File: config.mk
export PLATFORM = asap7
export DESIGN_NAME = lot_round_ctrl_flat
export DESIGN_NICKNAME = d
export VERILOG_FILES = /design/src/rtl/lot_pkg.sv /design/src/rtl/lot_round_ctrl_if.sv /design/src/rtl/lot_timeout_cnt.sv /design/src/rtl/lot_round_ctrl.sv /design/src/flat_wrapper.sv
export SDC_FILE = /design/constraint.sdc
export NUM_CORES = 1
export LEC_CHECK = 0
export BUFFER_PORTS_ARGS = -buffer_cell BUFx2_ASAP7_75t_R
export CAP_MARGIN = 25
export CORE_UTILIZATION = 45
export CORNER = BC
export DETAILED_ROUTE_END_ITERATION = 10
export HOLD_SLACK_MARGIN = 6.0
export PLACE_DENSITY = 0.66
export SKIP_CTS_REPAIR_TIMING = 1
export SYNTH_ARGS = -nofsm -noshare
export SYNTH_HDL_FRONTEND = slang
export SYNTH_HIERARCHICAL = 1
export SYNTH_MINIMUM_KEEP_SIZE = 0
export SYNTH_SLANG_ARGS = --single-unit
File: constraint.sdc
# times in ps, capacitances in fF
create_clock -name clk -period 210 [get_ports clk]
set_input_delay 10.5 -clock clk [delete_from_list [all_inputs] [get_ports clk]]
set_output_delay 10.5 -clock clk [all_outputs]
set_load 10 [all_outputs]
File: src/rtl/lot_pkg.sv
// Shared definitions for the lottery round sequencer: state codes, digit limit, prize codes.
package lot_pkg;

   // Codes are exported on the debug state LEDs, so the values are fixed.
   typedef enum logic [3:0] {
      StIdle    = 4'd0,
      StEntry   = 4'd1,
      StWaitFim = 4'd2,
      StCheck   = 4'd3,
      StResult  = 4'd4
   } state_e;

   localparam int unsigned DIGIT_MAX = 9;
   localparam int unsigned NPLAYERS  = 2;

   localparam logic [1:0] PRZ_NONE = 2'd0;
   localparam logic [1:0] PRZ_1    = 2'd1;
   localparam logic [1:0] PRZ_2    = 2'd2;

   // True when the switch value is a legal BCD digit.
   function automatic logic digit_ok(input logic [3:0] d);
      return d <= 4'(DIGIT_MAX);
   endfunction

endpackage

File: src/rtl/lot_round_ctrl_if.sv
// Board, ticket-register and comparator signals of the round sequencer.
// slave: the sequencer itself; master: the board/comparator side driving it.
interface lot_round_ctrl_if #(
   parameter int unsigned DIGITS = 5
);
   localparam int unsigned AW = (DIGITS > 1) ? $clog2(DIGITS) : 1;

   // Board inputs
   logic [0:3]    num;
   logic          insere;
   logic          fim;
   logic          fim_jogo;
   // Ticket register write port
   logic          dig_we;
   logic [AW-1:0] dig_addr;
   logic [0:3]    dig_data;
   // Prize comparator handshake
   logic          cmp_start;
   logic          cmp_done;
   logic [0:1]    cmp_prize;
   // Status LEDs
   logic          player;
   logic [0:1]    ledp1;
   logic [0:1]    ledp2;
   logic          led15;
   logic          err;
   logic [0:3]    state;

   modport slave (
      input  num, insere, fim, fim_jogo, cmp_done, cmp_prize,
      output dig_we, dig_addr, dig_data, cmp_start,
      output player, ledp1, ledp2, led15, err, state
   );

   modport master (
      output num, insere, fim, fim_jogo, cmp_done, cmp_prize,
      input  dig_we, dig_addr, dig_data, cmp_start,
      input  player, ledp1, ledp2, led15, err, state
   );

endinterface

File: src/rtl/lot_timeout_cnt.sv
// Loadable saturating down-counter; expired_o is high once the count reaches zero.
module lot_timeout_cnt #(
   parameter int unsigned Width = 4
) (
   input  logic             clk,
   input  logic             reset,
   input  logic             load_i,
   input  logic [Width-1:0] load_val_i,
   input  logic             dec_i,
   output logic             expired_o
);

   logic [Width-1:0] cnt_q, cnt_d;

   // Load has priority over decrement; decrement stops at zero.
   always_comb begin
      cnt_d = cnt_q;
      if (load_i) begin
         cnt_d = load_val_i;
      end else if (dec_i && (cnt_q != '0)) begin
         cnt_d = cnt_q - Width'(1);
      end
   end

   // Count register with synchronous reset.
   always_ff @(posedge clk) begin
      if (reset) begin
         cnt_q <= '0;
      end else begin
         cnt_q <= cnt_d;
      end
   end

   assign expired_o = (cnt_q == '0);

endmodule

File: src/rtl/lot_round_ctrl.sv
// Lottery round sequencer: collects each player's BCD ticket into the ticket register,
// kicks the prize comparator, latches prizes onto the player LEDs and flags round end.
module lot_round_ctrl
   import lot_pkg::*;
#(
   parameter int unsigned DIGITS      = 5,
   parameter int unsigned CMP_TIMEOUT = 15
) (
   input  logic             clk,
   input  logic             reset,
   lot_round_ctrl_if.slave  bus
);

   localparam int unsigned AW = (DIGITS > 1) ? $clog2(DIGITS) : 1;
   localparam int unsigned CW = $clog2(DIGITS + 1);
   localparam int unsigned TW = (CMP_TIMEOUT > 1) ? $clog2(CMP_TIMEOUT) : 1;

   state_e        state_q, state_d;
   logic [CW-1:0] cnt_q, cnt_d;
   logic          player_q, player_d;
   logic [1:0]    ledp1_q, ledp1_d;
   logic [1:0]    ledp2_q, ledp2_d;
   logic          led15_q, led15_d;
   logic          err_q, err_d;
   logic          dig_we_q, dig_we_d;
   logic [AW-1:0] dig_addr_q, dig_addr_d;
   logic [3:0]    dig_data_q, dig_data_d;
   logic          cmp_start_q, cmp_start_d;

   logic          cnt_full;
   logic          take_digit;
   logic          latch_prize;
   logic [1:0]    prize_val;
   logic          tmo_load;
   logic          tmo_dec;
   logic          tmo_expired;

   assign cnt_full = (cnt_q == CW'(DIGITS));

   // Loaded with CMP_TIMEOUT-1 so that expiry is seen on the CMP_TIMEOUT-th edge in CHECK.
   lot_timeout_cnt #(
      .Width (TW)
   ) u_timeout (
      .clk        (clk),
      .reset      (reset),
      .load_i     (tmo_load),
      .load_val_i (TW'(CMP_TIMEOUT - 1)),
      .dec_i      (tmo_dec),
      .expired_o  (tmo_expired)
   );

   // Next-state, digit capture and prize latching.
   always_comb begin
      state_d     = state_q;
      cnt_d       = cnt_q;
      player_d    = player_q;
      ledp1_d     = ledp1_q;
      ledp2_d     = ledp2_q;
      led15_d     = led15_q;
      err_d       = err_q;
      dig_we_d    = 1'b0;
      dig_addr_d  = dig_addr_q;
      dig_data_d  = dig_data_q;
      cmp_start_d = 1'b0;
      tmo_load    = 1'b0;
      tmo_dec     = 1'b0;
      take_digit  = 1'b0;
      latch_prize = 1'b0;
      prize_val   = PRZ_NONE;

      case (state_q)
         StIdle: begin
            if (bus.insere) begin
               state_d    = StEntry;
               err_d      = 1'b0;
               take_digit = 1'b1;
               // First digit of player 0 after a finished round starts a new round.
               if (led15_q && !player_q) begin
                  ledp1_d = PRZ_NONE;
                  ledp2_d = PRZ_NONE;
                  led15_d = 1'b0;
               end
            end
         end
         StEntry: begin
            // insere outranks fim here, so fim is simply not looked at.
            if (bus.insere) begin
               take_digit = 1'b1;
            end else begin
               state_d = StWaitFim;
            end
         end
         StWaitFim: begin
            if (bus.insere) begin
               state_d    = StEntry;
               take_digit = 1'b1;
            end else if (bus.fim) begin
               if (cnt_full) begin
                  state_d     = StCheck;
                  cmp_start_d = 1'b1;
                  tmo_load    = 1'b1;
               end else begin
                  // Short ticket: no comparison, zero prize.
                  state_d     = StResult;
                  latch_prize = 1'b1;
                  err_d       = 1'b1;
               end
            end
         end
         StCheck: begin
            tmo_dec = 1'b1;
            if (bus.cmp_done) begin
               state_d     = StResult;
               latch_prize = 1'b1;
               prize_val   = bus.cmp_prize;
            end else if (tmo_expired) begin
               state_d     = StResult;
               latch_prize = 1'b1;
               err_d       = 1'b1;
            end
         end
         StResult: begin
            if (bus.fim_jogo) begin
               state_d  = StIdle;
               cnt_d    = '0;
               player_d = (player_q == 1'(NPLAYERS - 1)) ? 1'b0 : ~player_q;
            end
         end
         default: begin
            state_d = StIdle;
         end
      endcase

      // Bad digits and digits beyond the ticket length are dropped and flagged.
      if (take_digit) begin
         if (!digit_ok(bus.num) || cnt_full) begin
            err_d = 1'b1;
         end else begin
            dig_we_d   = 1'b1;
            dig_addr_d = AW'(cnt_q);
            dig_data_d = bus.num;
            cnt_d      = cnt_q + CW'(1);
         end
      end

      if (latch_prize) begin
         if (player_q) begin
            ledp2_d = prize_val;
            led15_d = 1'b1;
         end else begin
            ledp1_d = prize_val;
         end
      end
   end

   // State and registered outputs; reset overrides everything.
   always_ff @(posedge clk) begin
      if (reset) begin
         state_q     <= StIdle;
         cnt_q       <= '0;
         player_q    <= 1'b0;
         ledp1_q     <= PRZ_NONE;
         ledp2_q     <= PRZ_NONE;
         led15_q     <= 1'b0;
         err_q       <= 1'b0;
         dig_we_q    <= 1'b0;
         dig_addr_q  <= '0;
         dig_data_q  <= '0;
         cmp_start_q <= 1'b0;
      end else begin
         state_q     <= state_d;
         cnt_q       <= cnt_d;
         player_q    <= player_d;
         ledp1_q     <= ledp1_d;
         ledp2_q     <= ledp2_d;
         led15_q     <= led15_d;
         err_q       <= err_d;
         dig_we_q    <= dig_we_d;
         dig_addr_q  <= dig_addr_d;
         dig_data_q  <= dig_data_d;
         cmp_start_q <= cmp_start_d;
      end
   end

   assign bus.dig_we    = dig_we_q;
   assign bus.dig_addr  = dig_addr_q;
   assign bus.dig_data  = dig_data_q;
   assign bus.cmp_start = cmp_start_q;
   assign bus.player    = player_q;
   assign bus.ledp1     = ledp1_q;
   assign bus.ledp2     = ledp2_q;
   assign bus.led15     = led15_q;
   assign bus.err       = err_q;
   assign bus.state     = state_q;

endmodule

File: src/flat_wrapper.sv
// flat-port wrapper written by rule: the top's interface ports become plain ports
module lot_round_ctrl_flat import lot_pkg::*;
#(
   parameter int unsigned DIGITS      = 5,
   parameter int unsigned CMP_TIMEOUT = 15
)
  (clk, reset, bus_num, bus_insere, bus_fim, bus_fim_jogo, bus_cmp_done, bus_cmp_prize, bus_dig_we, bus_dig_addr, bus_dig_data, bus_cmp_start, bus_player, bus_ledp1, bus_ledp2, bus_led15, bus_err, bus_state);
  lot_round_ctrl_if #(.DIGITS(DIGITS)) bus_i ();
  input  logic clk;
  input  logic reset;
  input wire logic [$bits(bus_i.num)-1:0] bus_num;
  input wire logic [$bits(bus_i.insere)-1:0] bus_insere;
  input wire logic [$bits(bus_i.fim)-1:0] bus_fim;
  input wire logic [$bits(bus_i.fim_jogo)-1:0] bus_fim_jogo;
  input wire logic [$bits(bus_i.cmp_done)-1:0] bus_cmp_done;
  input wire logic [$bits(bus_i.cmp_prize)-1:0] bus_cmp_prize;
  output wire logic [$bits(bus_i.dig_we)-1:0] bus_dig_we;
  output wire logic [$bits(bus_i.dig_addr)-1:0] bus_dig_addr;
  output wire logic [$bits(bus_i.dig_data)-1:0] bus_dig_data;
  output wire logic [$bits(bus_i.cmp_start)-1:0] bus_cmp_start;
  output wire logic [$bits(bus_i.player)-1:0] bus_player;
  output wire logic [$bits(bus_i.ledp1)-1:0] bus_ledp1;
  output wire logic [$bits(bus_i.ledp2)-1:0] bus_ledp2;
  output wire logic [$bits(bus_i.led15)-1:0] bus_led15;
  output wire logic [$bits(bus_i.err)-1:0] bus_err;
  output wire logic [$bits(bus_i.state)-1:0] bus_state;
  assign bus_i.num = bus_num;
  assign bus_i.insere = bus_insere;
  assign bus_i.fim = bus_fim;
  assign bus_i.fim_jogo = bus_fim_jogo;
  assign bus_i.cmp_done = bus_cmp_done;
  assign bus_i.cmp_prize = bus_cmp_prize;
  assign bus_dig_we = bus_i.dig_we;
  assign bus_dig_addr = bus_i.dig_addr;
  assign bus_dig_data = bus_i.dig_data;
  assign bus_cmp_start = bus_i.cmp_start;
  assign bus_player = bus_i.player;
  assign bus_ledp1 = bus_i.ledp1;
  assign bus_ledp2 = bus_i.ledp2;
  assign bus_led15 = bus_i.led15;
  assign bus_err = bus_i.err;
  assign bus_state = bus_i.state;
  lot_round_ctrl #(.DIGITS(DIGITS), .CMP_TIMEOUT(CMP_TIMEOUT)) u_core (.clk(clk), .reset(reset), .bus(bus_i));
endmodule
==> metrics.md, run 1 <==
| Metric | Value |
|---|---|
| Most Frequent Cell on Critical Path | `OA211x2` |
| CP max stage delay | `57 ps` |
| Port Buffers | `30` |
| Sequential share of the synthesized area | `36.8%` |
| Dpl cell area | `between 20 and 25 µm²` |
| Worst-margin pin slew | `69.0 ps` |
| Worst EP required | `240 ps` |
| Ys flop type | `DFFHQNx1` |
| Clk root buf | `BUFx2` |
| Avg WL per Cell | `1.46 µm` |
| Multi-input gate area | `10.8 µm²` |
| Avg Cell Area, Syn | `0.117 µm²` |
| Worst reg2reg setup slack | `14 ps` |
| Post-detail-place hpwl | `309 µm` |
| Total Wirelength | `397 µm` |
| Max H-tree Level | `1` |
| 1st-pass router iterations | `2` |
| Post-Syn Instances | `176` |
| RePlAce Congestion | `roughly 0.52` |
| Pin count of the biggest net entering global routing | `16` |
| Fin nets | `237` |
| Worst hold path type | `in -> reg` |
| Clock network latency to the later pin of the worst-skew pair | `38 ps` |
| Post-synthesis cell area | `20.6 µm²` |
| Total gr overflow | `0` |
| CTS tree | `built` |
| Seq cells post-synth | `26` |
| Total Die Area | `between 70 and 80 µm²` |
| Width of the chip | `about 9 µm` |
| CP max stage cell | `DFFHQNx1` |
| CTS max path bufs | `2` |
| TritonCTS Buffers | `3` |
| Net Sw Frac | `between 30% and 40%` |
| Status | `finished clean` |
| Initial DRC count | `45` |
| Area delta synth->final | `22.9%` |
| Core ar. | `43.4 µm²` |
| Die H | `8.77 µm` |
| Max-slew headroom | `78.4%` |
| Crit-path leading delay family | `compound AO/OA/AOI/OAI gates` |
| TritonCTS sink count | `26` |
| Critical Path Source Type | `flip-flop` |
| Worst-path clk slew | `35 ps` |
| Drt via density | `between 6 and 7` |
| GR Util All Layers | `6.08%` |
| ANT nets after route | `0` |
| Sequential power share | `43.7%` |
| Int Pwr | `0.316 mW` |
| DR DRC count | `0` |
| Critical Path Fanout Max | `12` |
| Worst hold slack | `approximately 6.8 ps` |
| Share of synthesized registers carrying an async set or reset | `0%` |
| Crit path DAT | `226 ps` |
| Yosys warns | `34` |
| Top cells by count, synth | `30 x INVx1, 26 x DFFHQNx1, 14 x AND3x1` |
| CP endpoint kind | `flip-flop` |
| FF/Latch Area | `7.58 µm²` |
| Share of cells above drive strength 1 | `43.8%` |
| Crit-path cells | `OA211x2 > OA211x2 > AND3x1 > OR4x1 > NAND2x1` |
| Pwr Density | `20300 nW/µm²` |
| Max Slew Vio Count | `0` |
| Minimum clock period | `196 ps` |
| Starting density of the core | `47.5%` |
| First-pass GRT wire length | `624 µm` |
| Clock share of power | `between 15 and 20%` |
| Top-count cell post-synth | `INVx1` |
| Area contributors post-synth | `DFFHQNx1 37%, OA211x2 7.4%, INVx1 6.4%` |
| Worst Setup Path Type | `reg -> reg` |
| Synth unique cells | `28` |
| Total of max-cap violations | `0` |
| Unrepaired setup endpoints after global routing | `false` |
| Setup Skew | `approximately 4.4 ps` |
| Pwr Total | `0.514 mW` |
| Switching component of the power | `0.199 mW` |
| Number of diodes | `0` |
| Row cnt | `24` |
| IO Pins | `32` |
| Vias in the first global route | `1460` |
| FILL cells | `254` |
| Post-synth top area share | `36.8%` |
| FMAX | `5.10 GHz` |
| VDD IR max | `4.20 mV` |
| Combinational fraction of design power | `40.6%` |
| DR vias | `1656` |
| Fin cells | `between 200 and 300` |
| Cell count after placement | `255` |
| Sum Neg Setup Slack | `0 ps` |
| Synth area leader | `DFFHQNx1` |
| P_leak | `16.1 nW` |
| Bufs and invs on worst path | `0` |
| Period utilisation layout | `93.5%` |
| Finished layout cell area | `25.3 µm²` |
| Final setup fails | `0` |
| Final hold vios | `0` |
registers in the layout, summed over array words and instances (netlist names):
signal and count:
u_core/u_timeout/cnt_q 4, u_core/bus.ledp1 2, u_core/bus.state 3, u_core/bus.err 1, u_core/bus.dig_we 1, u_core/bus.dig_data 4
u_core/bus.dig_addr 3, u_core/bus.player 1, u_core/bus.ledp2 2, u_core/bus.led15 1, u_core/cnt_q 3, u_core/bus.cmp_start 1
path summary, 6_finish.rpt:
check | startpoint | endpoint | cells after the start
max | u_core/bus.state[3]$_SDFFE_PP0P_ | u_core/cnt_q[2]$_SDFF_PP0_ | 5
min | bus_fim_jogo | u_core/cnt_q[0]$_SDFF_PP0_ | 4
max reg2reg | u_core/bus.state[3]$_SDFFE_PP0P_ | u_core/cnt_q[2]$_SDFF_PP0_ | 5
min reg2reg | u_core/cnt_q[2]$_SDFF_PP0_ | u_core/cnt_q[2]$_SDFF_PP0_ | 2
power groups by stage:
stage	sequential [mW]	combinational, mW	clock (mW)
after floorplan	0.226	0.182	0
after global placement	0.232	0.201	0
after detailed placement	0.232	0.203	0
after CTS	0.225	0.203	0.0832
after global routing	0.226	0.216	0.0875
final	0.225	0.209	0.0811
area by class of cell:
type	instances	share of cell area (%)
multi-input combinational	108	42.5
sequential	26	29.9
timing repair buffer	48	14.1
inverter	33	5.87
tap	48	5.53
clock buffer	3	0.864
tie	5	0.864
clock inverter	1	0.288
metal layers:
metal / routed length [µm] / GRT usage, % / part of all wire, % / vias up
M7: 0 / 0 / 0 / -
M6: 0 / 0 / 0 / 0
M5: 17 / 2.36 / 4.3 / 0
M4: 36 / 1.82 / 9.1 / 17
M3: 175 / 11.3 / 44 / 96
M2: 168 / 14.2 / 42 / 862
M1: - / - / - / 681
kinds of logic after synthesis:
logic type | count (synthesis) | share of synthesized area (%)
AO/OA/AOI/OAI | 42 | 22.3
XOR/XNOR | 1 | 0.778
buffers and inverters | 40 | 10.5
flip-flops | 26 | 36.8
other | 2 | 0.425
AND/OR/NAND/NOR | 65 | 29.2
worst min-delay path, stage by stage:
cell and delay (ps):
BUFx2 10, BUFx2 14, NAND2x1 10, AND4x1 14
through the flow:
step | setup slack, ps | utilization [%]
6_report | 13.7 | 58.4
3_5_place_dp | 14.3 | 55.5
5_1_grt | 7.49 | 58.4
2_1_floorplan | 15.3 | -
3_3_place_gp | 16.4 | 55.5
4_1_cts | 13.7 | 56.2
layout by cell type (no fill, tap or decap), drive strengths merged:
master,Yosys,routed
AND4,4,4
OR2,9,9
AO21,10,10
OR4,4,4
OR5,2,2
BUF,7,51
XNOR2,1,1
TIEHI,1,3
NOR2,8,8
OA31,1,1
OAI21,5,5
AO32,3,3
AND5,1,1
NAND2,10,10
AND3,15,15
TIELO,1,2
OA211,13,13
DFFHQN,26,26
INV,33,34
OR3,3,3
AOI21,2,2
AND2,9,9
OA21,8,8
No activity file was read; power rests on OpenSTA's default activity.
==> inputs of run 2 (changes only) <==
Settings changed: MAX_ROUTING_LAYER set to M5.
==> run 2 against run 1 <==
Total power is 1.9% higher. Via count is 0.48% lower. Count of clock-buffer cells in the layout is 1 higher. Die area stayed put. Worst setup slack worse by 1.7 ps. Clock skew is 1.6 ps lower. Critical path type unchanged. Critical endpoint unchanged. Maximum frequency is 0.86% lower. Largest power group unchanged. Clock power is 11% higher. Non-clock buffer count is 1 higher. Combinational power hardly changed. Largest cell class unchanged. Critical path depth stayed put.
==> metrics.md, run 2 (same netlist as run 1, synthesis figures left out) <==
| Metric | Value |
|---|---|
| Status | `finished clean (unchanged)` |
| Initial DRC count | `57 (was 45)` |
| ANT nets after route | `0 (unchanged)` |
| Clock share of power | `17.1% (was 15.8%)` |
| Max H-tree Level | `1 (unchanged)` |
| Unrepaired setup endpoints after global routing | `false (unchanged)` |
| Total of max-cap violations | `0 (unchanged)` |
| Worst-margin pin slew | `66.2 ps (was 69.0 ps)` |
| Pin count of the biggest net entering global routing | `16 (unchanged)` |
| VDD IR max | `3.65 mV (was 4.20 mV)` |
| Worst EP required | `239 ps (was 240 ps)` |
| Switching component of the power | `0.200 mW (was 0.199 mW)` |
| 1st-pass router iterations | `3 (was 2)` |
| CP endpoint kind | `flip-flop (unchanged)` |
| CP max stage delay | `58 ps (was 57 ps)` |
| Worst Setup Path Type | `reg -> reg (unchanged)` |
| IO Pins | `32 (unchanged)` |
| Vias in the first global route | `1472 (was 1460)` |
| Combinational fraction of design power | `40.0% (was 40.6%)` |
| Minimum clock period | `198 ps (was 196 ps)` |
| Worst hold slack | `7.49 ps (was 6.80 ps)` |
| Sequential power share | `42.9% (was 43.7%)` |
| GR Util All Layers | `8.30% (was 6.08%)` |
| CTS max path bufs | `2 (unchanged)` |
| Dpl cell area | `24.1 µm² (unchanged)` |
| Critical Path Fanout Max | `12 (unchanged)` |
| Area delta synth->final | `23.5% (was 22.9%)` |
| Number of diodes | `0 (unchanged)` |
| TritonCTS Buffers | `3 (unchanged)` |
| Width of the chip | `8.77 µm (unchanged)` |
| Most Frequent Cell on Critical Path | `OA211x2 (unchanged)` |
| Avg WL per Cell | `1.50 µm (was 1.46 µm)` |
| CTS tree | `built (unchanged)` |
| Pwr Density | `20600 nW/µm² (was 20300 nW/µm²)` |
| Crit path DAT | `227 ps (was 226 ps)` |
| FMAX | `5.05 GHz (was 5.10 GHz)` |
| Net Sw Frac | `38.1% (was 38.6%)` |
| Crit-path cells | `OA211x2 > OA211x2 > AND3x1 > OR4x1 > NAND2x1 (unchanged)` |
| Max-slew headroom | `79.3% (was 78.4%)` |
| Max Slew Vio Count | `0 (unchanged)` |
| WL M3 | `182 µm (was 175 µm)` |
| Total gr overflow | `0 (unchanged)` |
| Core ar. | `43.4 µm² (unchanged)` |
| Starting density of the core | `47.5% (unchanged)` |
| TritonCTS sink count | `26 (unchanged)` |
| DR vias | `1648 (was 1656)` |
| Commonest non-fill, non-tap cells in the layout | `47 x BUFx2, 30 x INVx1, 26 x DFFHQNx1 (was 46 x BUFx2, 30 x INVx1, 26 x DFFHQNx1)` |
| Finished layout cell area | `25.4 µm² (was 25.3 µm²)` |
| Clock network latency to the later pin of the worst-skew pair | `38 ps (about the same)` |
| Post-detail-place hpwl | `311 µm (was 309 µm)` |
| Wire length on M2 | `171 µm (was 168 µm)` |
| Crit-path leading delay family | `compound AO/OA/AOI/OAI gates (unchanged)` |
| First-pass GRT wire length | `638 µm (was 624 µm)` |
| Drt via density | `6.04 (was 6.09)` |
| Sum Neg Setup Slack | `0 ps (unchanged)` |
| DR DRC count | `0 (unchanged)` |
| Bufs and invs on worst path | `0 (unchanged)` |
| FILL cells | `243 (was 254)` |
| CP max stage cell | `DFFHQNx1 (unchanged)` |
| Fin nets | `238 (was 237)` |
| Final setup fails | `0 (unchanged)` |
| Worst hold path type | `in -> reg (unchanged)` |
| Total Wirelength | `410 µm (was 397 µm)` |
| Row cnt | `24 (unchanged)` |
| Worst-path clk slew | `32 ps (was 35 ps)` |
| Int Pwr | `0.325 mW (was 0.316 mW)` |
| RePlAce Congestion | `0.586 (was 0.523)` |
| P_leak | `16.2 nW (was 16.1 nW)` |
| Most common cell after layout, fill and taps aside | `BUFx2 (unchanged)` |
| Critical Path Source Type | `flip-flop (unchanged)` |
| Port Buffers | `30 (unchanged)` |
| Worst reg2reg setup slack | `12 ps (was 14 ps)` |
| Die H | `8.77 µm (unchanged)` |
| Setup Skew | `2.86 ps (was 4.42 ps)` |
| Total Die Area | `76.8 µm² (unchanged)` |
| Share of cells above drive strength 1 | `44.0% (was 43.8%)` |
| Period utilisation layout | `94.3% (was 93.5%)` |
| M4 routed WL | `33 µm (was 36 µm)` |
| Final hold vios | `0 (unchanged)` |
| Clk root buf | `BUFx2 (unchanged)` |
run 2: changes by cell type in the layout (fill, tap and decap cells not counted), sizes merged:
cell and change:
BUF +2, INV -1
run 2: worst paths after layout:
check	startpoint	to	cells after the start
setup / recovery	u_core/bus.state[3]$_SDFFE_PP0P_	u_core/cnt_q[2]$_SDFF_PP0_	5
setup reg to reg	u_core/bus.state[3]$_SDFFE_PP0P_	u_core/cnt_q[2]$_SDFF_PP0_	5
hold reg to reg	u_core/cnt_q[2]$_SDFF_PP0_	u_core/cnt_q[2]$_SDFF_PP0_	2
hold / removal	bus_insere	u_core/bus.cmp_start$_SDFF_PP0_	4
run 2: final cells by class:
cell class / count / area (µm²) / share of cell area [%]
multi-input combinational: 108 / 10.8 / 42.3
sequential: 26 / 7.58 / 29.8
tap: 48 / 1.40 / 5.50
tie: 5 / 0.219 / 0.860
clock buffer: 4 / 0.335 / 1.32
timing repair buffer: 49 / 3.65 / 14.3
inverter: 33 / 1.49 / 5.85
run 2: worst min-delay path, cell delays in order:
cell	delay (ps)
BUFx2	15
OR3x1	16
OR3x1	12
INVx1	5
run 2: per-stage QoR:
step	total power, mW	instances	util, %	worst slack [ps]
after floorplan	0.408	179	-	15.3
after global placement	0.433	255	55.5	16.4
after detailed placement	0.435	255	55.5	14.4
after CTS	0.518	259	56.3	13.3
after global routing	0.538	273	58.6	7.46
final	0.524	273	58.6	12.0
run 2: routing by layer:
metal	part of all wire [%]	vias up	global-route usage (%)
M1	-	683	-
M7	0	-	-
M2	42	849	15.4
M3	44	99	11.3
M4	8.0	17	1.55
M6	0	0	-
M5	5.4	0	3.03
run 2: power groups by stage:
| stage | Clock (mW) | Combinational (mW) | Sequential [mW] |
|---|---|---|---|
| 2_1_floorplan | 0 | 0.182 | 0.226 |
| 3_3_place_gp | 0 | 0.201 | 0.232 |
| 3_5_place_dp | 0 | 0.203 | 0.232 |
| 4_1_cts | 0.0901 | 0.204 | 0.225 |
| 5_1_grt | 0.0949 | 0.217 | 0.226 |
| 6_report | 0.0898 | 0.209 | 0.225 |
==> inputs of run 3 (changes only) <==
Settings changed: PLACE_DENSITY 0.66 to 0.68.
Clock period 210 ps to 160 ps, I/O delays scaled along.
==> run 3 against run 2 <==
The run now ends with negative setup slack unresolved. Maximum frequency increased by 11%. Utilization increased by 8.0 points. Via count increased by 10%. Combinational power increased by 83%. Critical endpoint is now u_core/u_timeout/cnt_q[1]$_SDFFE_PP0P_. Largest power group is now combinational cells. Highest routed layer unchanged.
==> metrics.md, run 3 (same netlist as run 1, synthesis figures left out) <==
| Metric | Value |
|---|---|
| Fin nets | `264 (was 238)` |
| Setup WS pre-CTS | `-20.6 ps (was 14.4 ps)` |
| Crit path DAT | `221 ps (was 227 ps)` |
| Vias in the first global route | `1598 (was 1472)` |
| TritonCTS Buffers | `3 (unchanged)` |
| Max Slew Vio Count | `0 (unchanged)` |
| Die H | `8.77 µm (unchanged)` |
| Row cnt | `24 (unchanged)` |
| M4 routed WL | `41 µm (was 33 µm)` |
| FILL cells | `240 (was 243)` |
| GR Util All Layers | `9.09% (was 8.30%)` |
| Switching component of the power | `0.297 mW (was 0.200 mW)` |
| Worst EP required | `203 ps (was 239 ps)` |
| Cell count of the worst hold path | `4 (unchanged)` |
| Final worst setup slack | `-18.3 ps (was 12.0 ps)` |
| First-pass GRT wire length | `699 µm (was 638 µm)` |
| CTS max path bufs | `2 (unchanged)` |
| Share of cells above drive strength 1 | `52.2% (was 44.0%)` |
| Total Die Area | `76.8 µm² (unchanged)` |
| Pwr Density | `27200 nW/µm² (was 20600 nW/µm²)` |
| Hold Path Sink | `u_core/bus.ledp2[1]$_SDFF_PP0_ (was u_core/bus.cmp_start$_SDFF_PP0_)` |
| RePlAce Congestion | `0.556 (was 0.586)` |
| Most common cell after layout, fill and taps aside | `BUFx2 (unchanged)` |
| Port Buffers | `30 (unchanged)` |
| Net Sw Frac | `37.8% (was 38.1%)` |
| Width of the chip | `8.77 µm (unchanged)` |
| Wire length on M2 | `180 µm (was 171 µm)` |
| Setup Skew | `3.72 ps (was 2.86 ps)` |
| Core ar. | `43.4 µm² (unchanged)` |
| Clk root buf | `BUFx2 (unchanged)` |
| Crit-path leading delay family | `simple AND/OR/NAND/NOR gates (was compound AO/OA/AOI/OAI gates)` |
| Critical Path Fanout Max | `4 (was 12)` |
| Worst-margin pin slew | `43.8 ps (was 66.2 ps)` |
| Unrepaired setup endpoints after global routing | `true (was false)` |
| CP max stage cell | `DFFHQNx1 (unchanged)` |
| CTS tree | `built (unchanged)` |
| HP Start | `bus_cmp_done (was bus_insere)` |
| DR vias | `1815 (was 1648)` |
| Clock share of power | `14.1% (was 17.1%)` |
| RR Endpoint | `u_core/u_timeout/cnt_q[1]$_SDFFE_PP0P_ (was u_core/cnt_q[2]$_SDFF_PP0_)` |
| TritonCTS sink count | `26 (unchanged)` |
| Finished layout cell area | `28.9 µm² (was 25.4 µm²)` |
| Drt via density | `6.07 (was 6.04)` |
| Dpl cell area | `26.1 µm² (was 24.1 µm²)` |
| IO Pins | `32 (unchanged)` |
| Worst Setup Path Type | `reg -> reg (unchanged)` |
| Worst-path clk slew | `35 ps (was 32 ps)` |
| Bufs and invs on worst path | `3 (was 0)` |
| Max-slew headroom | `86.3% (was 79.3%)` |
| 1st-pass router iterations | `2 (was 3)` |
| VDD IR max | `5.72 mV (was 3.65 mV)` |
| Minimum clock period | `178 ps (was 198 ps)` |
| Final setup fails | `24 (was 0)` |
| Total Wirelength | `463 µm (was 410 µm)` |
| Crit-path cells | `BUFx6f > INVx5 > OR4x1 > NOR2x1 > INVx2 > OA211x2 > AO21x1 (was OA211x2 > OA211x2 > AND3x1 > OR4x1 > NAND2x1)` |
| Sum Neg Setup Slack | `-234 ps (was 0 ps)` |
| Worst hold path type | `in -> reg (unchanged)` |
| Number of diodes | `0 (unchanged)` |
| ANT nets after route | `0 (unchanged)` |
| Final hold vios | `0 (unchanged)` |
| FMAX | `5.61 GHz (was 5.05 GHz)` |
| Combinational fraction of design power | `48.8% (was 40.0%)` |
| Initial DRC count | `23 (was 57)` |
| Reg-to-reg startpoint | `u_core/bus.state[3]$_SDFFE_PP0P_ (unchanged)` |
| WL M3 | `223 µm (was 182 µm)` |
| Stages on worst setup path | `7 (was 5)` |
| Commonest non-fill, non-tap cells in the layout | `46 x BUFx2, 28 x INVx1, 26 x DFFHQNx1 (was 47 x BUFx2, 30 x INVx1, 26 x DFFHQNx1)` |
| P_leak | `20.4 nW (was 16.2 nW)` |
| Max H-tree Level | `1 (unchanged)` |
| Period utilisation layout | `111% (was 94.3%)` |
| Avg WL per Cell | `1.55 µm (was 1.50 µm)` |
| Worst reg2reg setup slack | `-18 ps (was 12 ps)` |
| Sequential power share | `37.1% (was 42.9%)` |
| Failing checks | `negative setup slack` |
| Status | `finished with violations (was finished clean)` |
| DR DRC count | `0 (unchanged)` |
| Total of max-cap violations | `0 (unchanged)` |
| Pin count of the biggest net entering global routing | `16 (unchanged)` |
| Total gr overflow | `0 (unchanged)` |
| CP endpoint kind | `flip-flop (unchanged)` |
| Int Pwr | `0.488 mW (was 0.325 mW)` |
| R2R depth | `7 (was 5)` |
| Post-detail-place hpwl | `342 µm (was 311 µm)` |
| Critical Path Source Type | `flip-flop (unchanged)` |
| Starting density of the core | `47.5% (unchanged)` |
| CP max stage delay | `47 ps (was 58 ps)` |
| Area delta synth->final | `40.3% (was 23.5%)` |
| Clock network latency to the later pin of the worst-skew pair | `39 ps (was 38 ps)` |
-- run 3: cell count changes in the layout (fill, tap and decap cells not counted), sizes merged --
cell / delta
BUF: +25
INV: +1
-- run 3: tightest hold or removal path: stages --
cell and delay, ps:
BUFx2 14, AND4x1 14, AND3x1 11, AO21x1 12
-- run 3: final cells by class --
| cell class | count | area (µm²) | share of cell area [%] |
|---|---|---|---|
| Multi-Input combinational cell | 108 | 11.2 | 38.7 |
| Clock inverter | 1 | 0.0729 | 0.252 |
| Timing Repair Buffer | 75 | 6.60 | 22.8 |
| Tap cell | 48 | 1.40 | 4.84 |
| Clock buffer | 3 | 0.219 | 0.756 |
| Sequential cell | 26 | 7.58 | 26.2 |
| Inverter | 33 | 1.63 | 5.65 |
| Tie cell | 5 | 0.219 | 0.756 |
-- run 3: through the flow --
stage | power, mW | hold WS [ps] | std cells | utilization, %
6_report | 0.785 | 6.35 | 299 | 66.6
4_1_cts | 0.734 | -13.2 | 278 | 60.9
3_3_place_gp | 0.630 | 30.8 | 274 | 60.2
5_1_grt | 0.807 | 6.53 | 299 | 66.6
2_1_floorplan | 0.548 | 18.0 | 179 | -
3_5_place_dp | 0.632 | 30.5 | 274 | 60.2
-- run 3: power by group through the flow --
stage,registers [mW],clock network (mW),logic (mW)
2_1_floorplan,0.297,0,0.251
3_3_place_gp,0.301,0,0.329
3_5_place_dp,0.301,0,0.331
4_1_cts,0.291,0.111,0.332
5_1_grt,0.293,0.120,0.394
6_report,0.292,0.110,0.383
-- run 3: worst max-delay path by stage --
stage / startpoint / end / slack [ps]
final: u_core/bus.state[3]$_SDFFE_PP0P_ / u_core/u_timeout/cnt_q[1]$_SDFFE_PP0P_ / -18
after floorplan: u_core/bus.state[1]$_SDFFE_PP0P_ / u_core/bus.dig_addr[2]$_SDFFE_PP0P_ / -20
after global placement: u_core/bus.state[3]$_SDFFE_PP0P_ / u_core/u_timeout/cnt_q[1]$_SDFFE_PP0P_ / -19
after detailed placement: u_core/bus.state[3]$_SDFFE_PP0P_ / u_core/u_timeout/cnt_q[1]$_SDFFE_PP0P_ / -21
after global routing: u_core/bus.state[3]$_SDFFE_PP0P_ / u_core/u_timeout/cnt_q[1]$_SDFFE_PP0P_ / -22
after CTS: u_core/bus.state[1]$_SDFFE_PP0P_ / u_core/u_timeout/cnt_q[1]$_SDFFE_PP0P_ / -20
-- run 3: metal layers --
metal  share of wire [%]  GRT usage (%)
M7                     0              -
M6                     0              -
M5                   3.9           2.86
M4                   8.9           2.20
M3                    48           13.3
M2                    39           15.7
